The PDK used here is ASAP7 with modified .lib files: the timing, capacitance and power values were changed, while the .lef, .gds and wire RC files are unchanged. All results below are for the modified .lib, and differ from what the original PDK gives.

===== config.mk =====
export PLATFORM = asap7
export DESIGN_NAME = drive_mode_ctrl
export DESIGN_NICKNAME = d
export VERILOG_FILES = /design/src/rtl/drive_mode_ctrl.sv
export SDC_FILE = /design/constraint.sdc
export NUM_CORES = 1
export LEC_CHECK = 0
export BUFFER_PORTS_ARGS = -buffer_cell BUFx2_ASAP7_75t_R
export CAP_MARGIN = 20
export CORE_AREA = 1 1 18.4 18.6
export CORNER = TC
export DETAILED_ROUTE_END_ITERATION = 6
export DIE_AREA = 0 0 19.4 19.6
export PLACE_DENSITY_LB_ADDON = 0.08
export SLEW_MARGIN = 10
export SYNTH_ARGS = -nofsm -noshare
export SYNTH_HDL_FRONTEND = slang
export SYNTH_SLANG_ARGS = --single-unit
export TC_NLDM_LIB_FILES = /design/modified/asap7sc7p5t_AO_RVT_TT_nldm_211120.lib /design/modified/asap7sc7p5t_INVBUF_RVT_TT_nldm_220122.lib /design/modified/asap7sc7p5t_OA_RVT_TT_nldm_211120.lib /design/modified/asap7sc7p5t_SIMPLE_RVT_TT_nldm_211120.lib /design/modified/asap7sc7p5t_SEQ_RVT_TT_nldm_220123.lib

===== constraint.sdc =====
# times in ps, capacitances in fF
create_clock -name sys_clk -period 604 [get_ports sys_clk]
set_input_delay 60.4 -clock sys_clk [delete_from_list [all_inputs] [get_ports sys_clk]]
set_output_delay 60.4 -clock sys_clk [all_outputs]
set_load 5 [all_outputs]

===== src/rtl/drive_mode_ctrl.sv =====
// Driving-mode controller for the simulated car: power-on hold detection, five-state
// driving FSM, latched travel direction, idle auto power-off and a saturating odometer.
//
// state        | meaning
// -------------+------------------------------------------------------------
// ST_OFF       | powered down; waits for a fresh, held press of the power button
// ST_ON        | powered, idle; times out back to ST_OFF unless manual mode chosen
// ST_NOT_START | manual mode selected, engine not started
// ST_START     | engine started, car stationary
// ST_MOVING    | car moving in the latched direction
module drive_mode_ctrl #(
   parameter int POWER_HOLD_CYCLES = 100000000,
   parameter int IDLE_CYCLES       = 1000000000,
   parameter int MILE_TICK_CYCLES  = 100000000,
   parameter int MILE_W            = 16
) (
   input  logic              sys_clk,
   input  logic              rst,
   input  logic              power_on_signal,
   input  logic              power_off_signal,
   input  logic              manual_driving_signal,
   input  logic              throttle_signal,
   input  logic              clutch_signal,
   input  logic              brake_signal,
   input  logic              reverse_signal,
   input  logic              turn_left_signal,
   input  logic              turn_right_signal,
   input  logic              mileage_clr,
   output logic [3:0]        state_code,
   output logic [3:0]        cmd,
   output logic [MILE_W-1:0] mileage,
   output logic              idle_off_pulse
);

   localparam int HOLD_W = (POWER_HOLD_CYCLES > 1) ? $clog2(POWER_HOLD_CYCLES) : 1;
   localparam int IDLE_W = (IDLE_CYCLES > 1) ? $clog2(IDLE_CYCLES) : 1;
   localparam int TICK_W = (MILE_TICK_CYCLES > 1) ? $clog2(MILE_TICK_CYCLES) : 1;

   localparam logic [HOLD_W-1:0] HOLD_LAST = HOLD_W'(POWER_HOLD_CYCLES - 1);
   localparam logic [IDLE_W-1:0] IDLE_LAST = IDLE_W'((IDLE_CYCLES > 0) ? IDLE_CYCLES - 1 : 0);
   localparam logic [TICK_W-1:0] TICK_LAST = TICK_W'(MILE_TICK_CYCLES - 1);
   localparam logic [MILE_W-1:0] MILE_MAX  = '1;
   localparam logic              IDLE_EN   = (IDLE_CYCLES != 0);

   typedef enum logic [3:0] {
      ST_OFF       = 4'd0,
      ST_ON        = 4'd1,
      ST_NOT_START = 4'd2,
      ST_START     = 4'd3,
      ST_MOVING    = 4'd4
   } state_t;

   state_t              state_q, state_d;
   logic                arm_q, arm_d;
   logic                dir_q, dir_d;
   logic [HOLD_W-1:0]   hold_q, hold_d;
   logic [IDLE_W-1:0]   idle_q, idle_d;
   logic [TICK_W-1:0]   tick_q, tick_d;
   logic [MILE_W-1:0]   mile_q, mile_d;
   logic [3:0]          cmd_q, cmd_d;
   logic [1:0]          turn;
   logic                idle_fire;

   always_ff @(posedge sys_clk or negedge rst) begin
      if (!rst) begin
         state_q <= ST_OFF;
         arm_q   <= 1'b0;
         dir_q   <= 1'b0;
         hold_q  <= '0;
         idle_q  <= '0;
         tick_q  <= '0;
         mile_q  <= '0;
         cmd_q   <= '0;
      end else begin
         state_q <= state_d;
         arm_q   <= arm_d;
         dir_q   <= dir_d;
         hold_q  <= hold_d;
         idle_q  <= idle_d;
         tick_q  <= tick_d;
         mile_q  <= mile_d;
         cmd_q   <= cmd_d;
      end
   end

   always_comb begin
      state_d   = state_q;
      arm_d     = arm_q;
      hold_d    = hold_q;
      idle_d    = '0;
      dir_d     = dir_q;
      idle_fire = 1'b0;
      case (state_q)
         ST_OFF: begin
            // arm only after a release so a press still held from before cannot re-power
            if (!power_on_signal) begin
               arm_d  = 1'b1;
               hold_d = '0;
            end else if (arm_q) begin
               if (hold_q == HOLD_LAST) begin
                  state_d = ST_ON;
                  hold_d  = '0;
                  arm_d   = 1'b0;
               end else begin
                  hold_d = hold_q + 1'b1;
               end
            end
         end
         ST_ON: begin
            if (manual_driving_signal) begin
               state_d = ST_NOT_START;
            end else if (IDLE_EN && idle_q == IDLE_LAST) begin
               state_d   = ST_OFF;
               idle_fire = 1'b1;
            end else if (IDLE_EN) begin
               idle_d = idle_q + 1'b1;
            end
         end
         ST_NOT_START: begin
            if (throttle_signal && clutch_signal && !brake_signal) state_d = ST_START;
            else if (throttle_signal && !clutch_signal)            state_d = ST_OFF;
         end
         ST_START: begin
            if (brake_signal) begin
               state_d = ST_NOT_START;
            end else if (throttle_signal && !clutch_signal) begin
               state_d = ST_MOVING;
               dir_d   = reverse_signal;
            end
         end
         ST_MOVING: begin
            if (!clutch_signal && (reverse_signal != dir_q)) state_d = ST_OFF;
            else if (brake_signal)                           state_d = ST_NOT_START;
            else if (clutch_signal || !throttle_signal)      state_d = ST_START;
         end
         default: state_d = ST_OFF;
      endcase
      if (power_off_signal && state_q != ST_OFF) begin
         state_d   = ST_OFF;
         idle_fire = 1'b0;
      end
   end

   always_comb begin
      turn  = {turn_right_signal, turn_left_signal} &
              {2{~(turn_right_signal & turn_left_signal)}};
      cmd_d = '0;
      if (state_q == ST_START)       cmd_d = {turn, 2'b00};
      else if (state_q == ST_MOVING) cmd_d = {turn, dir_q, ~dir_q};
   end

   always_comb begin
      tick_d = tick_q;
      mile_d = mile_q;
      if (mileage_clr) begin
         tick_d = '0;
         mile_d = '0;
      end else if (state_q == ST_MOVING) begin
         if (tick_q == TICK_LAST) begin
            tick_d = '0;
            if (mile_q != MILE_MAX) mile_d = mile_q + 1'b1;
         end else begin
            tick_d = tick_q + 1'b1;
         end
      end
   end

   assign state_code     = state_q;
   assign cmd            = cmd_q;
   assign mileage        = mile_q;
   assign idle_off_pulse = idle_fire;

endmodule


===== asap7_excerpts/config.mk =====
# Some lines of asap7/config.mk
# The design's config.mk overrides what is set with ?=.
export DONT_USE_CELLS          = *x1p*_ASAP7* *xp*_ASAP7*
export DONT_USE_CELLS          += SDF* ICG*
export PLACE_DENSITY ?= 0.60
export MIN_ROUTING_LAYER       ?= M2
export MIN_CLK_ROUTING_LAYER   ?= M4
export MAX_ROUTING_LAYER       ?= M7

===== asap7_excerpts/tech.lef =====
# Some lines of asap7/lef/asap7_tech_1x_201209.lef
LAYER M1
  TYPE ROUTING ;
  DIRECTION VERTICAL ;
  PITCH 0.036 ;
  WIDTH 0.018 ;
END M1
LAYER M2
  TYPE ROUTING ;
  DIRECTION HORIZONTAL ;
  WIDTH 0.018 ;
  PITCH 0.045 0.036 ;
END M2
LAYER M3
  TYPE ROUTING ;
  DIRECTION VERTICAL ;
  PITCH 0.036 ;
  WIDTH 0.018 ;
END M3
LAYER M4
  TYPE ROUTING ;
  DIRECTION HORIZONTAL ;
  PITCH 0.048 ;
  WIDTH 0.024 ;
END M4
LAYER M5
  TYPE ROUTING ;
  DIRECTION VERTICAL ;
  PITCH 0.048 ;
  WIDTH 0.024 ;
END M5
LAYER M6
  TYPE ROUTING ;
  DIRECTION HORIZONTAL ;
  PITCH 0.064 ;
  WIDTH 0.032 ;
END M6
LAYER M7
  TYPE ROUTING ;
  DIRECTION VERTICAL ;
  PITCH 0.064 ;
  WIDTH 0.032 ;
  TYPE ROUTING ;
  DIRECTION VERTICAL ;
END M7
# Some lines of asap7/lef/asap7sc7p5t_28_R_1x_220121a.lef
SITE asap7sc7p5t
  CLASS CORE ;
  SIZE 0.054 BY 0.270 ;
END asap7sc7p5t

===== asap7_excerpts/setRC.tcl =====
# Some lines of asap7/setRC.tcl
# Resistance in kohm and capacitance in fF, per um of wire. Final timing uses extracted values instead.
set_layer_rc -layer M2 -resistance 4.62311E-02 -capacitance 1.84542E-01
set_layer_rc -layer M3 -resistance 3.63251E-02 -capacitance 1.53955E-01
set_layer_rc -layer M4 -resistance 2.03083E-02 -capacitance 1.89434E-01
set_layer_rc -layer M5 -resistance 1.93005E-02 -capacitance 1.71593E-01
set_layer_rc -layer M6 -resistance 1.18619E-02 -capacitance 1.76146E-01
set_layer_rc -layer M7 -resistance 1.25311E-02 -capacitance 1.47030E-01
set_wire_rc -signal -resistance 3.23151E-02 -capacitance 1.73323E-01
set_wire_rc -clock -resistance 5.13971E-02 -capacitance 1.44549E-01

===== asap7_excerpts/modified/cells.lib =====
/* Modified .lib (not the original ASAP7 values) */
/* An excerpt, not the whole library; the values are the modified ones that the flow read. Cells:
   for some kinds of gate, the type with the most total area after synthesis (run 1). It also covers
   part of the worst setup path after synthesis (run 1). Delay tables are given for some arcs of
   that path, cut to the rows and columns near its slews and loads. Further tables are examples,
   with their first few index points only. Units and nominal conditions, the same in each file, are
   given once. Everything else is left out. */
/* /design/modified/asap7sc7p5t_AO_RVT_TT_nldm_211120.lib (modified) */
library (asap7sc7p5t_AO_RVT_TT_nldm_211120) {
  delay_model : table_lookup;
  capacitive_load_unit (1,ff);
  leakage_power_unit : "1pW";
  time_unit : "1ps";
  voltage_unit : "1V";
  nom_voltage : 0.7;
  lu_table_template (delay_template_7x7_x1) {
    variable_1 : input_net_transition;
    variable_2 : total_output_net_capacitance;
  }
  cell (AO21x1_ASAP7_75t_R) {
    area : 0.08748;
    leakage_power () {
      value : 122.546;
    }
    pin (Y) {
      direction : output;
      function : "(A1 * A2) + (B)";
      max_capacitance : 46.08;
      timing () {
        related_pin : "A1";
        timing_sense : positive_unate;
        timing_type : combinational;
        cell_rise (delay_template_7x7_x1) {
          index_1 ("5, 10, 20");
          index_2 ("0.72, 1.44, 2.88");
          values ( \
            "15.6505, 18.7223, 24.3041", \
            "16.6904, 19.7607, 25.3374", \
            "18.6007, 21.6742, 27.2622" \
          );
        }
      }
    }
    pin (A1) {
      direction : input;
      capacitance : 0.539344;
    }
    pin (A2) {
      direction : input;
      capacitance : 0.552919;
    }
    pin (B) {
      direction : input;
      capacitance : 0.553615;
    }
  }
}
/* /design/modified/asap7sc7p5t_INVBUF_RVT_TT_nldm_220122.lib (modified) */
library (asap7sc7p5t_INVBUF_RVT_TT_nldm_211120) {
  lu_table_template (delay_template_7x7_x1) {
    variable_1 : input_net_transition;
    variable_2 : total_output_net_capacitance;
  }
  cell (BUFx2_ASAP7_75t_R) {
    area : 0.0729;
    leakage_power () {
      value : 141.883;
    }
    pin (Y) {
      direction : output;
      function : "A";
      max_capacitance : 92.16;
    }
    pin (A) {
      direction : input;
      capacitance : 0.544965;
    }
  }
  cell (BUFx6f_ASAP7_75t_R) {
    area : 0.1458;
    pin (Y) {
      direction : output;
      function : "A";
      max_capacitance : 184.32;
      timing () {
        related_pin : "A";
        timing_sense : positive_unate;
        timing_type : combinational;
        cell_fall (delay_template_7x7_x1) {
          index_1 ("10, 20, 40");
          index_2 ("5.76, 11.52");
          values ( \
            "28.7081, 34.1332", \
            "33.8096, 39.2352", \
            "42.6273, 48.2414" \
          );
        }
      }
    }
    pin (A) {
      direction : input;
      capacitance : 1.22693;
    }
  }
  cell (INVx1_ASAP7_75t_R) {
    area : 0.04374;
    leakage_power () {
      value : 59.8558;
    }
    pin (Y) {
      direction : output;
      function : "!A";
      max_capacitance : 46.08;
      timing () {
        related_pin : "A";
        timing_sense : negative_unate;
        timing_type : combinational;
        cell_rise (delay_template_7x7_x1) {
          index_1 ("5, 10");
          index_2 ("0.72, 1.44");
          values ( \
            "9.9463, 14.1714", \
            "12.5271, 16.7269" \
          );
        }
      }
    }
    pin (A) {
      direction : input;
      capacitance : 0.898896;
    }
  }
}
/* /design/modified/asap7sc7p5t_OA_RVT_TT_nldm_211120.lib (modified) */
library (asap7sc7p5t_OA_RVT_TT_nldm_211120) {
  lu_table_template (delay_template_7x7_x1) {
    variable_1 : input_net_transition;
    variable_2 : total_output_net_capacitance;
  }
  cell (OAI21x1_ASAP7_75t_R) {
    area : 0.11664;
    leakage_power () {
      value : 175.106;
    }
    pin (Y) {
      direction : output;
      function : "(!A1 * !A2) + (!B)";
      max_capacitance : 46.08;
      timing () {
        related_pin : "A1";
        timing_sense : negative_unate;
        timing_type : combinational;
        cell_rise (delay_template_7x7_x1) {
          index_1 ("5, 10, 20");
          index_2 ("0.72, 1.44, 2.88");
          values ( \
            "15.3941, 19.6403, 28.0674", \
            "17.6544, 21.9432, 30.4236", \
            "22.3428, 26.8543, 35.3641" \
          );
        }
      }
    }
    pin (A1) {
      direction : input;
      capacitance : 1.27926;
    }
    pin (A2) {
      direction : input;
      capacitance : 1.09537;
    }
    pin (B) {
      direction : input;
      capacitance : 1.43829;
    }
  }
}
/* /design/modified/asap7sc7p5t_SIMPLE_RVT_TT_nldm_211120.lib (modified) */
library (asap7sc7p5t_SIMPLE_RVT_TT_nldm_211120) {
  lu_table_template (delay_template_7x7_x1) {
    variable_1 : input_net_transition;
    variable_2 : total_output_net_capacitance;
  }
  power_lut_template (power_template_7x7_x1) {
    variable_1 : input_transition_time;
    variable_2 : total_output_net_capacitance;
  }
  cell (AND3x1_ASAP7_75t_R) {
    area : 0.08748;
    leakage_power () {
      value : 73.5548;
    }
    pin (Y) {
      direction : output;
      function : "(A * B * C)";
      max_capacitance : 46.08;
      internal_power () {
        related_pin : "C";
        rise_power (power_template_7x7_x1) {
          index_1 ("5, 10, 20");
          index_2 ("0.72, 1.44, 2.88");
          values ( \
            "0.0971113, 0.101347, 0.105901", \
            "0.0939179, 0.0979599, 0.10254", \
            "0.08921, 0.0928773, 0.0951525" \
          );
        }
      }
    }
    pin (A) {
      direction : input;
      capacitance : 0.695911;
    }
    pin (B) {
      direction : input;
      capacitance : 0.652558;
    }
    pin (C) {
      direction : input;
      capacitance : 0.651702;
    }
  }
  cell (AND3x2_ASAP7_75t_R) {
    area : 0.10206;
    pin (Y) {
      direction : output;
      function : "(A * B * C)";
      max_capacitance : 92.16;
      timing () {
        related_pin : "C";
        timing_sense : positive_unate;
        timing_type : combinational;
        cell_rise (delay_template_7x7_x1) {
          index_1 ("20, 40");
          index_2 ("1.44, 2.88");
          values ( \
            "43.7195, 49.6304", \
            "48.1713, 54.1496" \
          );
        }
      }
    }
    pin (A) {
      direction : input;
      capacitance : 0.69674;
    }
    pin (B) {
      direction : input;
      capacitance : 0.64995;
    }
    pin (C) {
      direction : input;
      capacitance : 0.689255;
    }
  }
  cell (NAND2x1_ASAP7_75t_R) {
    area : 0.08748;
    leakage_power () {
      value : 60.2154;
    }
    pin (Y) {
      direction : output;
      function : "(!A) + (!B)";
      max_capacitance : 46.08;
      timing () {
        related_pin : "B";
        timing_sense : negative_unate;
        timing_type : combinational;
        cell_rise (delay_template_7x7_x1) {
          index_1 ("20, 40");
          index_2 ("0.72, 1.44");
          values ( \
            "15.9701, 20.1359", \
            "21.3311, 27.0148" \
          );
        }
      }
    }
    pin (A) {
      direction : input;
      capacitance : 1.27734;
    }
    pin (B) {
      direction : input;
      capacitance : 1.27753;
    }
  }
  cell (NOR2x1_ASAP7_75t_R) {
    area : 0.08748;
    leakage_power () {
      value : 50.0583;
    }
    pin (Y) {
      direction : output;
      function : "(!A * !B)";
      max_capacitance : 46.08;
      timing () {
        related_pin : "A";
        timing_sense : negative_unate;
        timing_type : combinational;
        cell_rise (delay_template_7x7_x1) {
          index_1 ("5, 10, 20");
          index_2 ("0.72, 1.44");
          values ( \
            "14.3391, 18.6737", \
            "16.6621, 21.031", \
            "20.3504, 25.2119" \
          );
        }
      }
    }
    pin (A) {
      direction : input;
      capacitance : 1.22166;
    }
    pin (B) {
      direction : input;
      capacitance : 1.24096;
    }
  }
  cell (OR3x1_ASAP7_75t_R) {
    area : 0.08748;
    leakage_power () {
      value : 117.556;
    }
    pin (Y) {
      direction : output;
      function : "(A) + (B) + (C)";
      max_capacitance : 46.08;
      timing () {
        related_pin : "C";
        timing_sense : positive_unate;
        timing_type : combinational;
        cell_fall (delay_template_7x7_x1) {
          index_1 ("20, 40, 80");
          index_2 ("0.72, 1.44");
          values ( \
            "40.8229, 45.5281", \
            "45.654, 50.4057", \
            "52.5716, 57.5251" \
          );
        }
      }
      internal_power () {
        related_pin : "C";
        rise_power (power_template_7x7_x1) {
          index_1 ("5, 10, 20");
          index_2 ("0.72, 1.44");
          values ( \
            "0.13234, 0.137877", \
            "0.12746, 0.132895", \
            "0.122382, 0.126631" \
          );
        }
      }
    }
    pin (A) {
      direction : input;
      capacitance : 0.65066;
    }
    pin (B) {
      direction : input;
      capacitance : 0.608368;
    }
    pin (C) {
      direction : input;
      capacitance : 0.608683;
    }
  }
  cell (OR5x1_ASAP7_75t_R) {
    area : 0.11664;
    pin (Y) {
      direction : output;
      function : "(A) + (B) + (C) + (D) + (E)";
      max_capacitance : 46.08;
      timing () {
        related_pin : "E";
        timing_sense : positive_unate;
        timing_type : combinational;
        cell_fall (delay_template_7x7_x1) {
          index_1 ("40, 80");
          index_2 ("1.44, 2.88, 5.76, 11.52");
          values ( \
            "73.6026, 83.1258, 98.6595, 125.545", \
            "80.0625, 89.7186, 105.395, 132.391" \
          );
        }
      }
    }
    pin (A) {
      direction : input;
      capacitance : 0.568327;
    }
    pin (B) {
      direction : input;
      capacitance : 0.516634;
    }
    pin (C) {
      direction : input;
      capacitance : 0.514807;
    }
    pin (D) {
      direction : input;
      capacitance : 0.5155;
    }
    pin (E) {
      direction : input;
      capacitance : 0.556538;
    }
  }
  cell (TIEHIx1_ASAP7_75t_R) {
    area : 0.04374;
    leakage_power () {
      value : 0.596246;
    }
    pin (H) {
      direction : output;
      function : "1";
    }
  }
  cell (XOR2x2_ASAP7_75t_R) {
    area : 0.16038;
    leakage_power () {
      value : 315.869;
    }
    pin (Y) {
      direction : output;
      function : "(A * !B) + (!A * B)";
      max_capacitance : 92.16;
      timing () {
        related_pin : "A";
        timing_sense : positive_unate;
        timing_type : combinational;
        when : "!B";
        cell_rise (delay_template_7x7_x1) {
          index_1 ("5, 10, 20");
          index_2 ("1.44, 2.88");
          values ( \
            "23.9652, 28.0296", \
            "25.2202, 29.2818", \
            "27.5473, 31.5899" \
          );
        }
      }
    }
    pin (A) {
      direction : input;
      capacitance : 0.948462;
    }
    pin (B) {
      direction : input;
      capacitance : 1.00119;
    }
  }
}
/* /design/modified/asap7sc7p5t_SEQ_RVT_TT_nldm_220123.lib (modified) */
library (asap7sc7p5t_SEQ_RVT_TT_nldm_220123) {
  lu_table_template (delay_template_7x7) {
    variable_1 : input_net_transition;
    variable_2 : total_output_net_capacitance;
  }
  power_lut_template (passive_power_template_7x1) {
    variable_1 : input_transition_time;
  }
  cell (DFFASRHQNx1_ASAP7_75t_R) {
    area : 0.37908;
    leakage_power () {
      value : 337.609;
    }
    pin (QN) {
      direction : output;
      function : "IQN";
      max_capacitance : 46.08;
      timing () {
        related_pin : "CLK";
        timing_sense : non_unate;
        timing_type : rising_edge;
        cell_fall (delay_template_7x7) {
          index_1 ("5, 10");
          index_2 ("2.88, 5.76");
          values ( \
            "78.6428, 94.355", \
            "80.6661, 96.3782" \
          );
        }
      }
    }
    pin (CLK) {
      direction : input;
      capacitance : 0.481415;
      internal_power () {
        when : "(!D * !RESETN * !SETN * !QN)";
        rise_power (passive_power_template_7x1) {
          index_1 ("5, 10, 20");
          values ( \
            "0.253663, 0.250903, 0.246267" \
          );
        }
      }
    }
    pin (D) {
      direction : input;
      capacitance : 0.584146;
    }
    pin (RESETN) {
      direction : input;
      capacitance : 0.769382;
    }
    pin (SETN) {
      direction : input;
      capacitance : 1.12263;
    }
    ff (IQN,IQNN) {
      clear : "!SETN";
      clocked_on : "CLK";
      next_state : "!D";
      preset : "!RESETN";
    }
  }
}

The following results are with the modified .lib, not the original.
-- After elaboration in Yosys (flattened, before gate mapping)
Index checks and enable logic that the tools add are counted.
- add/sub/neg operators: 4
- equal/unequal tests: 17
- muxes and demuxes: 36
- bitwise logic cells: 5
- reductions and logical operators: 18
- operators with widths (operator ; number):
    27-bit 2-to-1 mux ; 6
    30-bit 2-to-1 mux ; 3
    16-bit 2-to-1 mux ; 4
    4-bit 2-to-1 mux ; 15
    27-bit by 1-bit adder with 27-bit output, second input constant ; 2
    27-bit equality test, second input constant ; 2
    30-bit by 1-bit adder with 30-bit output, second input constant ; 1
    30-bit equality test, second input constant ; 1
    4-bit one-hot mux with 5 select lines ; 1
    16-bit by 1-bit adder with 16-bit output, second input constant ; 1
    16-bit != test, second input constant ; 1
    4-bit != test, second input constant ; 3
    3-bit != test, second input constant ; 3
    4-bit by 2-bit equality test with 1-bit output, second input constant ; 2
    1-bit 2-to-1 mux ; 7
    7-bit AND reduction ; 1
    3-bit AND reduction ; 2
    2-bit nonzero test ; 3
    1-bit logical AND ; 5
    5-bit != test, second input constant ; 1
    4-bit by 1-bit equality test with 1-bit output, second input constant ; 1
    4-bit by 3-bit equality test with 1-bit output, second input constant ; 1
    4-bit zero test ; 1
    4-bit nonzero test ; 1
    8 further kinds ; 12
- flip-flop bits (word level): 110
- output and inout bits: 25

-- Longest topological paths before layout
Gate-level depths: netlist (run 1).
- depth in word-level cells: 7
- depth in mapped cells: 9
- mapped depth without buffers: 6

-- Worst setup path after synthesis (run 1)
OpenSTA, ideal clock, no wires.
- path type: register -> register
- start: register idle_q[0]
- end: register idle_q[23]
- arrival time: 468.1 ps
- slack: 106.6 ps
- cell stages (with the launch flop): 8
- clock period less this slack: 497.4 ps
- path through: DFFASRHQNx1 -> OR5x1 -> OR5x1 -> BUFx6f -> OR4x2 -> OR3x1 -> NAND2x1 -> AND3x2
- longest elaborated chain between the ends: 4
- elaborated cells between the ends (all ways): 5
- those cells by class: 1 x add/sub; 1 x eq/ne; 3 x mux
- ends and longest elaborated chain (what ; line ; source):
    start, declared ; 57 ; logic [IDLE_W-1:0] idle_q, idle_d;
    start signal, assigned ; 79 ; idle_q <= idle_d;
    30-bit by 1-bit adder with 30-bit output or 30-bit equality test (tied branches) ; 116, 112 ;
    30-bit 2-to-1 mux * ; 112 ; end else if (IDLE_EN && idle_q == IDLE_LAST) begin
    30-bit 2-to-1 mux * ; 110 ; if (manual_driving_signal) begin
    30-bit 2-to-1 mux * ; 93 ; case (state_q)
    net idle_d[23] ; 57 ;
The timed path passes the listed nets; every way through them passes the cells marked *.
A chain may end at the register's enable or synchronous reset.

-- Worst setup path after layout (run 1)
- start: register idle_q[1]
- end: output idle_off_pulse
- longest elaborated chain between the ends: 5
- ends and longest elaborated chain (what ; line ; source):
    30-bit equality test ; 112 ;
    1-bit 2-to-1 mux ; 112 ;
    1-bit 2-to-1 mux ; 110 ;
    1-bit 2-to-1 mux ; 93 ;
    1-bit 2-to-1 mux ; 138 ; if (power_off_signal && state_q != ST_OFF) begin
    end, declared ; 32 ; output logic idle_off_pulse
No other way between the ends.

-- Cells and area after synthesis (run 1), for the excerpt's cell types
- instances and area (cell ; number ; area (um^2)):
    DFFASRHQNx1 ; 109 ; 41.320
    OR3x1 ; 59 ; 5.161
    AND3x1 ; 54 ; 4.724
    NAND2x1 ; 47 ; 4.112
    OAI21x1 ; 32 ; 3.732
    XOR2x2 ; 21 ; 3.368
    OR5x1 ; 19 ; 2.216
    INVx1 ; 48 ; 2.100
    BUFx2 ; 28 ; 2.041
    NOR2x1 ; 23 ; 2.012
    AO21x1 ; 15 ; 1.312
    BUFx6f ; 2 ; 0.292
    AND3x2 ; 2 ; 0.204
    TIEHIx1 ; 1 ; 0.044
    other types (24) ; 161 ; 17.029
    all cells ; 621 ; 89.667

-- Slew, load and delay along the worst setup path after synthesis (run 1)
OpenSTA, ideal clock, no wires.
- path type: register -> register
- clock arrival at the launching flip-flop: 0.0 ps
- arcs (cell ; pins ; edge in and out ; input slew (ps) ; load capacitance (fF) ; cell delay (ps) ; arrival at the output (ps)):
    DFFASRHQNx1 ; CLK->QN ; rise->fall ; 0.0 ; 3.81 ; 81.7 ; 81.7
    OR5x1 ; E->Y ; fall->fall ; 51.5 ; 4.33 ; 92.9 ; 174.6
    OR5x1 ; E->Y ; fall->fall ; 53.8 ; 1.85 ; 78.6 ; 253.1
    BUFx6f ; A->Y ; fall->fall ; 32.5 ; 6.88 ; 40.4 ; 293.5
    OR4x2 ; A->Y ; fall->fall ; 19.0 ; 4.36 ; 68.1 ; 361.6
    OR3x1 ; C->Y ; fall->fall ; 36.4 ; 1.28 ; 48.4 ; 410.0
    NAND2x1 ; B->Y ; fall->rise ; 21.9 ; 0.69 ; 16.3 ; 426.3
    AND3x2 ; C->Y ; rise->rise ; 26.9 ; 0.58 ; 41.7 ; 468.1
- arrival time: 468.1 ps
- required time: 574.6 ps
- slack: 106.6 ps

The following results are with the modified .lib, not the original.
==> Flow_metrics.wiki, run 1 <==
{| class="wikitable"
! Metric !! Value
|-
| Status || finished clean
|-
| Yosys Warn Count || 1
|-
| Number of nets in the finished design || 770
|-
| Dominant combinational cell family by area after synthesis || simple AND/OR/NAND/NOR gates
|-
| Simple-gate portion of the synthesized area || 0.331
|-
| Clock H-tree levels || 3
|-
| Number of max-slew violations in the final report || 0
|-
| Biggest fanout along the worst timing path || 4
|-
| Synth cell types || 38
|-
| Leakage component of the power || 73.7 nW
|-
| Most frequent cell after synthesis || DFFASRHQNx1_ASAP7_75t_R
|-
| First-pass detailed-route iteration total || 4
|-
| Prevailing post-synth register cell || DFFASRHQNx1_ASAP7_75t_R
|-
| Area share of the largest cell type after synthesis || 0.461
|-
| Worst path bufs/invs || 2
|-
| Crit path kind || reg -> out
|-
| Worst clock skew || 8.86 ps
|-
| Aggregate global-route resource usage || 0.0601
|-
| Wire length of the first global-routing pass || 2960 um
|-
| First-iteration detailed-routing DRC count || 123
|-
| Clock Latency Late Sink || 107 ps
|-
| Drc violations || 0
|-
| Switching Power || 0.161 mW
|-
| DIE AREA || 380 um^2
|-
| Die Y || 19.6 um
|-
| Most used standard cells in the synthesized netlist || DFFASRHQNx1_ASAP7_75t_R, OR3x1_ASAP7_75t_R, AND3x1_ASAP7_75t_R, INVx1_ASAP7_75t_R, NAND2x1_ASAP7_75t_R
|-
| Unrepaired setup endpoints after global routing || false
|-
| Number of flip-flops and latches in the synthesized netlist || about 110
|-
| Number of endpoints with negative hold slack in the final report || 0
|-
| Cell family with most CP delay || simple AND/OR/NAND/NOR gates
|-
| Total vias in the final route || 6,164
|-
| Fraction of final layout cells sized beyond drive strength 1 || 0.232
|-
| Deepest clock path buffer count || 2
|-
| CTS buffer count || 9
|-
| Netlist Area Pre-Place || 89.7 um^2
|-
| DR vias/cell || just under 7
|-
| Routed length per instance || roughly 2.1 um
|-
| Synthesized area divided by synthesized cell count || 0.144 um^2
|-
| Synthesized-area fraction occupied by adder cells || 0
|-
| Highest ir drop seen on vdd || 1.75 mV
|-
| Wirelength, routed || 1860 um
|-
| Routed length on M3 || 900 um
|-
| Count of buffers from port buffering || 35
|-
| Min-delay worst type || in -> reg
|-
| Required time at the endpoint of the critical path || 544 ps
|-
| Gp weighted congestion || 0.534
|-
| Clock Tree Root || BUFx4_ASAP7_75t_R
|-
| Actual transition at the worst max-transition pin || 206 ps
|-
| Total Negative Setup Slacks || 0 ps
|-
| M2 routed wirelength after detailed routing || 837 um
|-
| Ratio of final minimum period to clock period || 0.947
|-
| Clock tree sinks || ~110
|-
| Largest net degree at the start of global routing || 52
|-
| Post-synthesis sequential area ratio || 0.461
|-
| Sort of element at the start of the critical path || register
|-
| CP max stage cell || DFFASRHQNx1_ASAP7_75t_R
|-
| Cell depth of the worst setup path || 6
|-
| Final-layout fill cell count || 1,467
|-
| Min Clock Period, post-route || ~570 ps
|-
| Sum of M4 wire segment lengths after detailed routing || between 90 and 100 um
|-
| Detail Route Antenna Nets || 0
|-
| Fmax || 1750 MHz
|-
| Worst rel slew slack || 0.357
|-
| Cell depth of the worst hold path || 4
|-
| Starting Density || 0.299
|-
| Cell count after synthesis || 621
|-
| Cell-by-cell listing of the critical path || OR5x1, OR4x1, INVx1, AND4x1, AND2x2, BUFx2
|-
| Total gr overflow || 0
|-
| Cell count of the worst reg-to-reg path || 7
|-
| Number of global-route vias before repair || 5,701
|-
| Internal power || 0.257 mW
|-
| Dominant cells by area after synthesis || DFFASRHQNx1_ASAP7_75t_R, OR3x1_ASAP7_75t_R, AND3x1_ASAP7_75t_R
|-
| Number of top-level pins || 37
|-
| N_diodes || 0
|-
| Xor-xnor portion of the synthesized cell area || 0.0554
|-
| Synth-to-layout area growth || 13.5%
|-
| WP data arrival || 512 ps
|-
| Number of failing setup endpoints in the final timing report || 0
|-
| Die span in x || 19.4 um
|-
| Ys async rst share || 1.00
|-
| Longest individual stage delay on the worst path || roughly 96 ps
|-
| Power density normalized to cell area || 4100 nW/um^2
|-
| Cell type with the highest aggregate area in the netlist || DFFASRHQNx1_ASAP7_75t_R
|-
| Total power consumption of the routed design || about 0.42 mW
|-
| Endpoint type of the worst setup path || primary output
|-
| Share of power burned in registers || 0.329
|-
| Core ar. || roughly 300 um^2
|-
| Part of the total power dissipated in combinational logic || 0.275
|-
| TritonCTS clock tree || done
|-
| CTS clock-pin slew for the worst setup and hold paths || 45 ps
|-
| Site row count || 64
|-
| Share of total power consumed by net switching || 0.385
|-
| Final HPWL from detailed placement || 1300 um
|-
| Compound-cell area share of the yosys netlist || 0.0974
|-
| Clock group share of total power || 0.396
|-
| Max-capacitance violation count || 0
|}
==> cell families after synthesis <==
logic type	count (synthesis)
and+or+nand+nor	320
DFF	109
buffers and inverters	83
AOI/OAI and AO/OA	76
xor gates and xnor gates	31
other	2
==> layout by cell type, fill, tap and decap left out, types with 3 or more instances in the layout <==
| cell type | netlist | final |
|---|---|---|
| BUFx4_ASAP7_75t_R | 0 | 10 |
| AO32x1_ASAP7_75t_R | 7 | 7 |
| AND3x1_ASAP7_75t_R | 54 | 54 |
| NOR3x1_ASAP7_75t_R | 3 | 3 |
| OA21x2_ASAP7_75t_R | 7 | 7 |
| OR2x2_ASAP7_75t_R | 21 | 21 |
| TIEHIx1_ASAP7_75t_R | 1 | 109 |
| OR3x1_ASAP7_75t_R | 59 | 59 |
| BUFx2_ASAP7_75t_R | 28 | 43 |
| XNOR2x2_ASAP7_75t_R | 10 | 10 |
| XOR2x2_ASAP7_75t_R | 21 | 21 |
| AND4x1_ASAP7_75t_R | 15 | 15 |
| OAI21x1_ASAP7_75t_R | 32 | 32 |
| INVx1_ASAP7_75t_R | 48 | 48 |
| OR4x1_ASAP7_75t_R | 32 | 32 |
| AO21x1_ASAP7_75t_R | 15 | 15 |
| AOI21x1_ASAP7_75t_R | 6 | 6 |
| AND2x2_ASAP7_75t_R | 40 | 40 |
| NOR2x1_ASAP7_75t_R | 23 | 23 |
| OR5x1_ASAP7_75t_R | 19 | 19 |
| NAND2x1_ASAP7_75t_R | 47 | 47 |
| BUFx3_ASAP7_75t_R | 3 | 7 |
| DFFASRHQNx1_ASAP7_75t_R | 109 | 109 |
==> registers in the layout (all words and copies together), names as in the netlist <==
name and flops:
tick_q 27, idle_q 30, hold_q 27, cmd 4, state_code 3, arm_q 1
mileage 16, dir_q 1
==> layer usage <==
metal	GRT usage	up-vias
M1	-	2320
M2	0.145	3610
M3	0.119	208
M4	0.0128	24
M5	0.0156	2
M6	0	0
M7	0	-
==> through the flow <==
stage	std cells	worst slack (ps)	utilization	area [um^2]	hold slack [ps]
floorplan	729	107	-	94.4	35.6
global placement	865	61.4	0.330	98.7	77.1
detailed placement	865	53.4	0.330	98.7	78.8
CTS	891	23.9	0.340	102	2.71
global route	891	9.21	0.340	102	3.62
finish	891	31.9	0.340	102	9.50
==> power groups by stage <==
stage | Clock (mW) | Sequential (mW) | Combinational (mW)
after floorplan | 0 | 0.139 | 0.0983
after global placement | 0 | 0.143 | 0.113
after detailed placement | 0 | 0.143 | 0.113
after CTS | 0.170 | 0.137 | 0.116
after global routing | 0.175 | 0.138 | 0.121
final | 0.165 | 0.137 | 0.115
==> path summary, 6_finish.rpt <==
check / from / to / slack (ps)
worst max-delay path: idle_q[1]$_DFF_PN0_ / idle_off_pulse / 32
worst min-delay path: turn_left_signal / cmd[3]$_DFF_PN0_ / 9
worst max register to register: idle_q[1]$_DFF_PN0_ / idle_q[16]$_DFF_PN0_ / 49
worst min register to register: hold_q[22]$_DFFE_PN0P_ / hold_q[22]$_DFFE_PN0P_ / 77
max in group asynchronous: rst / tick_q[12]$_DFFE_PN0P_ / 499
min in group asynchronous: rst / tick_q[19]$_DFFE_PN0P_ / 26
==> cell type report <==
type                       instances  area, um^2  share of cell area
tie                              110        4.81              0.0473
inverter                          49        2.16              0.0212
sequential                       109        41.3               0.406
clock buffer                      14        2.19              0.0215
clock inverter                     2       0.146             0.00143
timing repair buffer              52        4.07              0.0400
multi-input combinational        427        43.4               0.426
tap                              128        3.73              0.0367
==> what timing repair did <==
| action | CTS | global route |
|---|---|---|
| setup endpoints to repair | 1 | 0 |
| resized for setup | 0 | 0 |
| setup buffers | 2 | 0 |
| hold buffers | 8 | 0 |
| hold endpoints to repair | 33 | 0 |
==> worst min-delay path, cell delays in order <==
cell and delay [ps]:
BUFx2_ASAP7_75t_R 19, BUFx2_ASAP7_75t_R 27, INVx1_ASAP7_75t_R 11, AND3x1_ASAP7_75t_R 21
Power figures use the tool's default switching activity.
==> run 2, diff against run 1 <==
--- a/config.mk
+++ b/config.mk
@@ -5,13 +5,16 @@
 export SDC_FILE = /design/constraint.sdc
 export NUM_CORES = 1
 export LEC_CHECK = 0
+export ABC_AREA = 1
 export BUFFER_PORTS_ARGS = -buffer_cell BUFx2_ASAP7_75t_R
 export CAP_MARGIN = 20
-export CORE_AREA = 1 1 18.4 18.6
+export CORE_AREA = 1 1 20.3 20.5
 export CORNER = TC
+export CTS_BUF_LIST = BUFx4_ASAP7_75t_R
 export DETAILED_ROUTE_END_ITERATION = 6
-export DIE_AREA = 0 0 19.4 19.6
+export DIE_AREA = 0 0 21.3 21.5
 export PLACE_DENSITY_LB_ADDON = 0.08
+export SETUP_SLACK_MARGIN = 2.0
 export SLEW_MARGIN = 10
 export SYNTH_ARGS = -nofsm -noshare
 export SYNTH_HDL_FRONTEND = slang
The following results are with the modified .lib, not the original.
==> run 2 against run 1 <==
Net effect: flip-flop and latch count is the same; critical path depth decreased by 1; power is 32% lower; routed wire length grew 26%; global-route usage grew 0.39 points; non-clock buffer count up 5; hold slack improved by 0.77 ps; combinational power fell by 63%; sequential power fell by 12%; synthesized area grew 23%; utilization shrank 0.58 points; setup slack improved by 17 ps.
==> Flow_metrics.wiki, run 2 <==
{| class="wikitable"
! Metric !! Value
|-
| Crit path kind || reg -> out
|-
| Commonest non-fill, non-tap cells in the layout || INVx1_ASAP7_75t_R, DFFASRHQNx1_ASAP7_75t_R, TIEHIx1_ASAP7_75t_R
|-
| Worst clock skew || 10.4 ps (+1.55 ps)
|-
| Die span in x || 21.3 um (+9.8%)
|-
| Total vias in the final route || 7,480 (+21%)
|-
| Most frequent cell after synthesis || INVx1_ASAP7_75t_R
|-
| Number of flip-flops and latches in the synthesized netlist || 109 (unchanged)
|-
| DR vias/cell || 6.58 (-4.9%)
|-
| First-iteration detailed-routing DRC count || 153 (+24%)
|-
| Min-delay worst type || in -> reg
|-
| Cell count after synthesis || 837 (+35%)
|-
| Netlist Area Pre-Place || 110 um^2 (+23%)
|-
| Endpoint type of the worst setup path || primary output
|-
| Synth-to-layout area growth || 11.5%
|-
| Xor-xnor portion of the synthesized cell area || 0.0247 (-0.0308)
|-
| Clock Tree Root || BUFx4_ASAP7_75t_R
|-
| Fraction of final layout cells sized beyond drive strength 1 || 0.186 (-0.0460)
|-
| DIE AREA || 458 um^2 (+20%)
|-
| Synthesized area divided by synthesized cell count || 0.132 um^2 (-8.6%)
|-
| Area share of the largest cell type after synthesis || 0.374 (-0.0866)
|-
| Die Y || 21.5 um (+9.7%)
|-
| CTS buffer count || 9 (unchanged)
|-
| N_diodes || 0 (unchanged)
|-
| Number of top-level pins || 37 (unchanged)
|-
| TritonCTS clock tree || done
|-
| Leakage component of the power || 81.2 nW (+10%)
|-
| CP max stage cell || DFFASRHQNx1_ASAP7_75t_R
|-
| Number of max-slew violations in the final report || 0 (unchanged)
|-
| Starting Density || 0.300 (about the same)
|-
| Ys async rst share || 1.00 (unchanged)
|-
| Total Negative Setup Slacks || 0 ps (unchanged)
|-
| Routed length per instance || 2.06 um (-1.3%)
|-
| Startpoint of the worst-slack reg-to-reg timing path || idle_q[1]$_DFF_PN0_
|-
| Clock H-tree levels || 3 (unchanged)
|-
| Gp weighted congestion || 0.539 (+0.82%)
|-
| Biggest fanout along the worst timing path || 9 (+5)
|-
| Cell depth of the worst hold path || 3 (-1)
|-
| Post-synthesis sequential area ratio || 0.374 (-0.0866)
|-
| Simple-gate portion of the synthesized area || 0.320 (-0.0110)
|-
| Max-capacitance violation count || 0 (unchanged)
|-
| Flip-flop count of the largest register, all copies and words added || 30 (unchanged)
|-
| Number of endpoints with negative hold slack in the final report || 0 (unchanged)
|-
| Yosys Warn Count || 1 (unchanged)
|-
| First-pass detailed-route iteration total || 4 (unchanged)
|-
| Cell count of the worst reg-to-reg path || 8 (+1)
|-
| Fmax || 1800 MHz (+3.0%)
|-
| Reg2Reg Capture Point || idle_q[25]$_DFF_PN0_
|-
| Clock tree sinks || 109 (unchanged)
|-
| Min Clock Period, post-route || 555 ps (-16.9 ps)
|-
| Wire length of the first global-routing pass || 3710 um (+25%)
|-
| Count of buffers from port buffering || 35 (unchanged)
|-
| Most used standard cells in the synthesized netlist || INVx1_ASAP7_75t_R, DFFASRHQNx1_ASAP7_75t_R, NOR2x1_ASAP7_75t_R, NAND2x1_ASAP7_75t_R, AND3x1_ASAP7_75t_R
|-
| Register-to-Register Setup Slack || 95 ps (+45 ps)
|-
| Final Cell Area || 123 um^2 (+21%)
|-
| Drc violations || 0 (unchanged)
|-
| Dominant combinational cell family by area after synthesis || simple AND/OR/NAND/NOR gates
|-
| Highest ir drop seen on vdd || 1.14 mV (-35%)
|-
| Synthesized-area fraction occupied by adder cells || 0 (unchanged)
|-
| Ratio of final minimum period to clock period || 0.919 (-0.0280)
|-
| Hold Crit Endpoint || idle_q[0]$_DFF_PN0_
|-
| Cell type with the highest aggregate area in the netlist || DFFASRHQNx1_ASAP7_75t_R
|-
| Commonest non-fill, non-tap cell in the layout || INVx1_ASAP7_75t_R
|-
| Largest Register || idle_q
|-
| Utilization of the core after routing || 0.334 (-0.00575)
|-
| Power density normalized to cell area || 2310 nW/um^2 (-44%)
|-
| Most common cell on crit path || AND3x1_ASAP7_75t_R
|-
| Deepest clock path buffer count || 2 (unchanged)
|-
| Registers with the highest flip-flop counts || idle_q (30), hold_q (27), tick_q (27)
|-
| Number of nets in the finished design || 1,002 (+30%)
|-
| Longest individual stage delay on the worst path || 95 ps (about the same)
|-
| Synth cell types || 38 (unchanged)
|-
| # Post-CTS Setup Buffers || 0 (-2)
|-
| Cell family with most CP delay || simple AND/OR/NAND/NOR gates
|-
| Clock Latency Late Sink || 109 ps (+3 ps)
|-
| Prevailing post-synth register cell || DFFASRHQNx1_ASAP7_75t_R
|-
| Required time at the endpoint of the critical path || 544 ps (about the same)
|-
| Wirelength, routed || 2340 um (+26%)
|-
| Total gr overflow || 0 (unchanged)
|-
| Startpoint of the worst setup timing path || state_code[0]$_DFFE_PN0P_
|-
| Cell-by-cell listing of the critical path || INVx2, AND3x1, AND3x1, AND4x1, BUFx2
|-
| Dominant cells by area after synthesis || DFFASRHQNx1_ASAP7_75t_R, NOR2x1_ASAP7_75t_R, AOI21x1_ASAP7_75t_R
|-
| Detail Route Antenna Nets || 0 (unchanged)
|-
| Status || finished clean
|-
| Post-place instance area || 121 um^2 (+22%)
|-
| Final HPWL from detailed placement || 1720 um (+33%)
|-
| Final-layout fill cell count || 1,855 (+26%)
|-
| CTS clock-pin slew for the worst setup and hold paths || 49 ps (+5 ps)
|-
| Unrepaired setup endpoints after global routing || false
|-
| Worst rel slew slack || 0.434 (+0.0772)
|-
| WP data arrival || 495 ps (-17 ps)
|-
| Number of failing setup endpoints in the final timing report || 0 (unchanged)
|-
| Core ar. || 369 um^2 (+23%)
|-
| Number of global-route vias before repair || 7,043 (+24%)
|-
| Sort of element at the start of the critical path || register
|-
| Origin of the worst min-delay path || manual_driving_signal
|-
| Actual transition at the worst max-transition pin || 181 ps (-24.7 ps)
|-
| Site row count || 71 (+11%)
|-
| Compound-cell area share of the yosys netlist || 0.214 (+0.116)
|-
| Worst path bufs/invs || 2 (unchanged)
|-
| Largest net degree at the start of global routing || 56 (+7.7%)
|-
| Aggregate global-route resource usage || 0.0640 (+0.00392)
|-
| Gates resized, CTS repair || 0 (unchanged)
|-
| Post-cts hold buffer count || 12 (+4)
|}
-- run 2: power breakdown --
group | leakage (nW) | switching, mW | internal, mW
logic | 61.3 | 0.0275 | 0.0146
registers | 18.1 | 0.00510 | 0.116
clock network | 1.78 | 0.0810 | 0.0403
-- run 2: worst max path at each step --
stage                                end  slack [ps]  depth (start not counted)
global placement    idle_q[25]$_DFF_PN0_         111                          8
finish                    idle_off_pulse          49                          5
CTS                       idle_off_pulse          35                          5
detailed placement  idle_q[25]$_DFF_PN0_         103                          8
global route              idle_off_pulse          17                          5
floorplan           idle_q[25]$_DFF_PN0_         164                          8
-- run 2: cell families after synthesis --
logic type / after synthesis
AND/OR/NAND/NOR: 377
AO/OA/AOI/OAI: 191
buffers and inverters: 141
flip-flops: 109
XOR/XNOR: 17
other: 2
-- run 2: stage by stage --
step	instances	setup slack (ps)	hold slack (ps)	total power, mW
floorplan	945	164	35.6	0.156
global placement	1109	111	67.4	0.167
global route	1137	17.4	4.17	0.299
detailed placement	1109	103	68.1	0.167
CTS	1137	35.3	3.81	0.289
finish	1137	48.8	10.3	0.284
-- run 2: per-layer routing --
| metal | wire length, um | part of all wire | vias up | global-route usage |
|---|---|---|---|---|
| M1 | - | - | 2960 | - |
| M2 | 1080 | 0.46 | 4283 | 0.157 |
| M3 | 1130 | 0.48 | 202 | 0.126 |
| M4 | 97 | 0.041 | 35 | 0.0142 |
| M5 | 38 | 0.016 | 0 | 0.0146 |
| M6 | 0 | 0 | 0 | 0 |
| M7 | 0 | 0 | - | 0 |
-- run 2: layout make-up --
| class | instances | area (um^2) | share of cell area |
|---|---|---|---|
| clock buffer | 10 | 1.02 | 0.00829 |
| multi-input combinational | 585 | 61.7 | 0.501 |
| timing repair buffer | 57 | 4.46 | 0.0362 |
| inverter | 118 | 5.29 | 0.0430 |
| tie | 110 | 4.81 | 0.0391 |
| clock inverter | 6 | 0.437 | 0.00355 |
| tap | 142 | 4.14 | 0.0336 |
| sequential | 109 | 41.3 | 0.336 |
-- run 2: worst register-to-register path: cells and delay by family, from the launching register on --
| family | cells | stage delay (ps) |
|---|---|---|
| AO/OA/AOI/OAI | 1 | 17 |
| buffers and inverters | 1 | 36 |
| flip-flops | 1 | 98 |
| AND/OR/NAND/NOR | 6 | 333 |
==> run 3, diff against run 2 <==
--- a/config.mk
+++ b/config.mk
@@ -11,8 +11,10 @@
 export CORE_AREA = 1 1 20.3 20.5
 export CORNER = TC
 export CTS_BUF_LIST = BUFx4_ASAP7_75t_R
+export CTS_CLUSTER_SIZE = 28
 export DETAILED_ROUTE_END_ITERATION = 6
 export DIE_AREA = 0 0 21.3 21.5
+export MAX_ROUTING_LAYER = M5
 export PLACE_DENSITY_LB_ADDON = 0.08
 export SETUP_SLACK_MARGIN = 2.0
 export SLEW_MARGIN = 10
The following results are with the modified .lib, not the original.
==> run 3 against run 2 <==
Net effect: die area is the same; largest power group is now the clock network; combinational power hardly changed; critical path type unchanged; highest routed layer unchanged; flip-flop and latch count stayed put.
==> Flow_metrics.wiki, run 3 (same netlist as run 2, synthesis figures left out) <==
{| class="wikitable"
! Metric !! Value
|-
| Status || finished clean
|-
| Min-delay worst type || in -> reg
|-
| Number of endpoints with negative hold slack in the final report || 0 (unchanged)
|-
| Total Negative Setup Slacks || 0 ps (unchanged)
|-
| Largest net degree at the start of global routing || 56 (unchanged)
|-
| Power density normalized to cell area || 2310 nW/um^2 (about the same)
|-
| Clock H-tree levels || 3 (unchanged)
|-
| Die span in x || 21.3 um (unchanged)
|-
| Worst rel slew slack || 0.422 (-0.0125)
|-
| Endpoint type of the worst setup path || primary output
|-
| # Post-CTS Setup Buffers || 0 (unchanged)
|-
| Leakage component of the power || 81.0 nW (-0.23%)
|-
| Highest ir drop seen on vdd || 0.916 mV (-19%)
|-
| Registers with the highest flip-flop counts || idle_q (30), hold_q (27), tick_q (27)
|-
| CTS buffer count || 9 (unchanged)
|-
| Gates resized, CTS repair || 0 (unchanged)
|-
| Largest Register || idle_q
|-
| Gp weighted congestion || 0.569 (+5.7%)
|-
| Unrepaired setup endpoints after global routing || false
|-
| First-iteration detailed-routing DRC count || 153 (unchanged)
|-
| Fmax || 1810 MHz (+0.36%)
|-
| Sort of element at the start of the critical path || register
|-
| Fraction of final layout cells sized beyond drive strength 1 || 0.183 (-0.00283)
|-
| Aggregate global-route resource usage || 0.0850 (+0.0210)
|-
| Wirelength, routed || 2380 um (+1.4%)
|-
| Site row count || 71 (unchanged)
|-
| Deepest clock path buffer count || 2 (unchanged)
|-
| Number of nets in the finished design || 1,001 (-0.10%)
|-
| Number of global-route vias before repair || 7,061 (+0.26%)
|-
| TritonCTS clock tree || done
|-
| Post-cts hold buffer count || 11 (-1)
|-
| Commonest non-fill, non-tap cells in the layout || INVx1_ASAP7_75t_R, DFFASRHQNx1_ASAP7_75t_R, TIEHIx1_ASAP7_75t_R
|-
| Biggest fanout along the worst timing path || 9 (unchanged)
|-
| Number of failing setup endpoints in the final timing report || 0 (unchanged)
|-
| Routed length per instance || 2.09 um (+1.5%)
|-
| Commonest non-fill, non-tap cell in the layout || INVx1_ASAP7_75t_R
|-
| Sum of M4 wire segment lengths after detailed routing || 102 um (+5.2%)
|-
| Final-layout fill cell count || 1,865 (+0.54%)
|-
| Starting Density || 0.300 (unchanged)
|-
| Ratio of final minimum period to clock period || 0.916 (-0.00329)
|-
| Max-capacitance violation count || 0 (unchanged)
|-
| Synth-to-layout area growth || 11.5% (about the same)
|-
| Clock Latency Late Sink || 111 ps (+2 ps)
|-
| Count of buffers from port buffering || 35 (unchanged)
|-
| Drc violations || 0 (unchanged)
|-
| Routed length on M3 || 1170 um (+3.2%)
|-
| CTS clock-pin slew for the worst setup and hold paths || 44 ps (-6 ps)
|-
| Worst hold margin || 12.0 ps (+1.72 ps)
|-
| Number of top-level pins || 37 (unchanged)
|-
| DIE AREA || 458 um^2 (unchanged)
|-
| DR vias/cell || 6.60 (+0.34%)
|-
| M2 routed wirelength after detailed routing || 1080 um (unchanged)
|-
| Core ar. || 369 um^2 (unchanged)
|-
| Final HPWL from detailed placement || 1730 um (+0.34%)
|-
| WP data arrival || 493 ps (-2 ps)
|-
| Die Y || 21.5 um (unchanged)
|-
| Required time at the endpoint of the critical path || 544 ps (about the same)
|-
| Total gr overflow || 0 (unchanged)
|-
| Min Clock Period, post-route || 553 ps (-1.99 ps)
|-
| Number of max-slew violations in the final report || 0 (unchanged)
|-
| Total vias in the final route || 7,499 (+0.25%)
|-
| Actual transition at the worst max-transition pin || 185 ps (+4.01 ps)
|-
| Clock Tree Root || BUFx4_ASAP7_75t_R
|-
| N_diodes || 0 (unchanged)
|-
| Worst clock skew || 11.2 ps (+0.742 ps)
|-
| Crit path kind || reg -> out
|-
| Clock tree sinks || 109 (unchanged)
|-
| First-pass detailed-route iteration total || 4 (unchanged)
|-
| Detail Route Antenna Nets || 0 (unchanged)
|-
| Flip-flop count of the largest register, all copies and words added || 30 (unchanged)
|-
| Wire length of the first global-routing pass || 3780 um (+1.8%)
|}
==> run 3: metal layers <==
layer  vias up  share of wire  GRT usage
M1        2959              -          -
M2        4311           0.45      0.158
M3         197           0.49      0.130
M4          32          0.043     0.0184
M5           0          0.013     0.0116
M6           0              0          -
M7           -              0          -
==> run 3: final timing paths <==
check / start / to / slack, ps / cells after the start
worst max-delay path: state_code[0]$_DFFE_PN0P_ / idle_off_pulse / 51 / 5
worst min-delay path: manual_driving_signal / idle_q[12]$_DFF_PN0_ / 12 / 3
worst max register to register: idle_q[1]$_DFF_PN0_ / idle_q[25]$_DFF_PN0_ / 98 / 8
worst min register to register: hold_q[7]$_DFFE_PN0P_ / hold_q[7]$_DFFE_PN0P_ / 65 / 1
max in group asynchronous: rst / tick_q[9]$_DFFE_PN0P_ / 440 / 4
min in group asynchronous: rst / tick_q[23]$_DFFE_PN0P_ / 14 / 3
==> run 3: report_power, final <==
part | internal [mW] | switching (mW)
Sequential | 0.116 | 0.00513
Clock | 0.0480 | 0.0735
Combinational | 0.0146 | 0.0273
Total | 0.178 | 0.106
==> run 3: through the flow <==
step / setup slack (ps) / power [mW] / utilization / instances / instance area, um^2
finish: 50.8 / 0.284 / 0.334 / 1136 / 123
CTS: 37.3 / 0.291 / 0.334 / 1136 / 123
detailed placement: 104 / 0.167 / 0.328 / 1109 / 121
global placement: 111 / 0.167 / 0.328 / 1109 / 121
floorplan: 164 / 0.156 / - / 945 / 115
global route: 18.0 / 0.300 / 0.334 / 1136 / 123
==> run 3: final cells by class <==
cell class,instances,area (um^2),share of cell area
Multi-Input combinational cell,585,61.7,0.501
Inverter,118,5.29,0.0430
Clock inverter,3,0.146,0.00118
Tap cell,142,4.14,0.0336
Clock buffer,13,1.33,0.0108
Sequential cell,109,41.3,0.336
Tie cell,110,4.81,0.0391
Timing Repair Buffer,56,4.39,0.0357
==> run 3: worst max-delay path, cell delays in order, from the launching register on <==
cell and delay (ps):
DFFASRHQNx1_ASAP7_75t_R 95, INVx2_ASAP7_75t_R 38, AND3x1_ASAP7_75t_R 92, AND3x1_ASAP7_75t_R 62, AND4x1_ASAP7_75t_R 50, BUFx2_ASAP7_75t_R 46
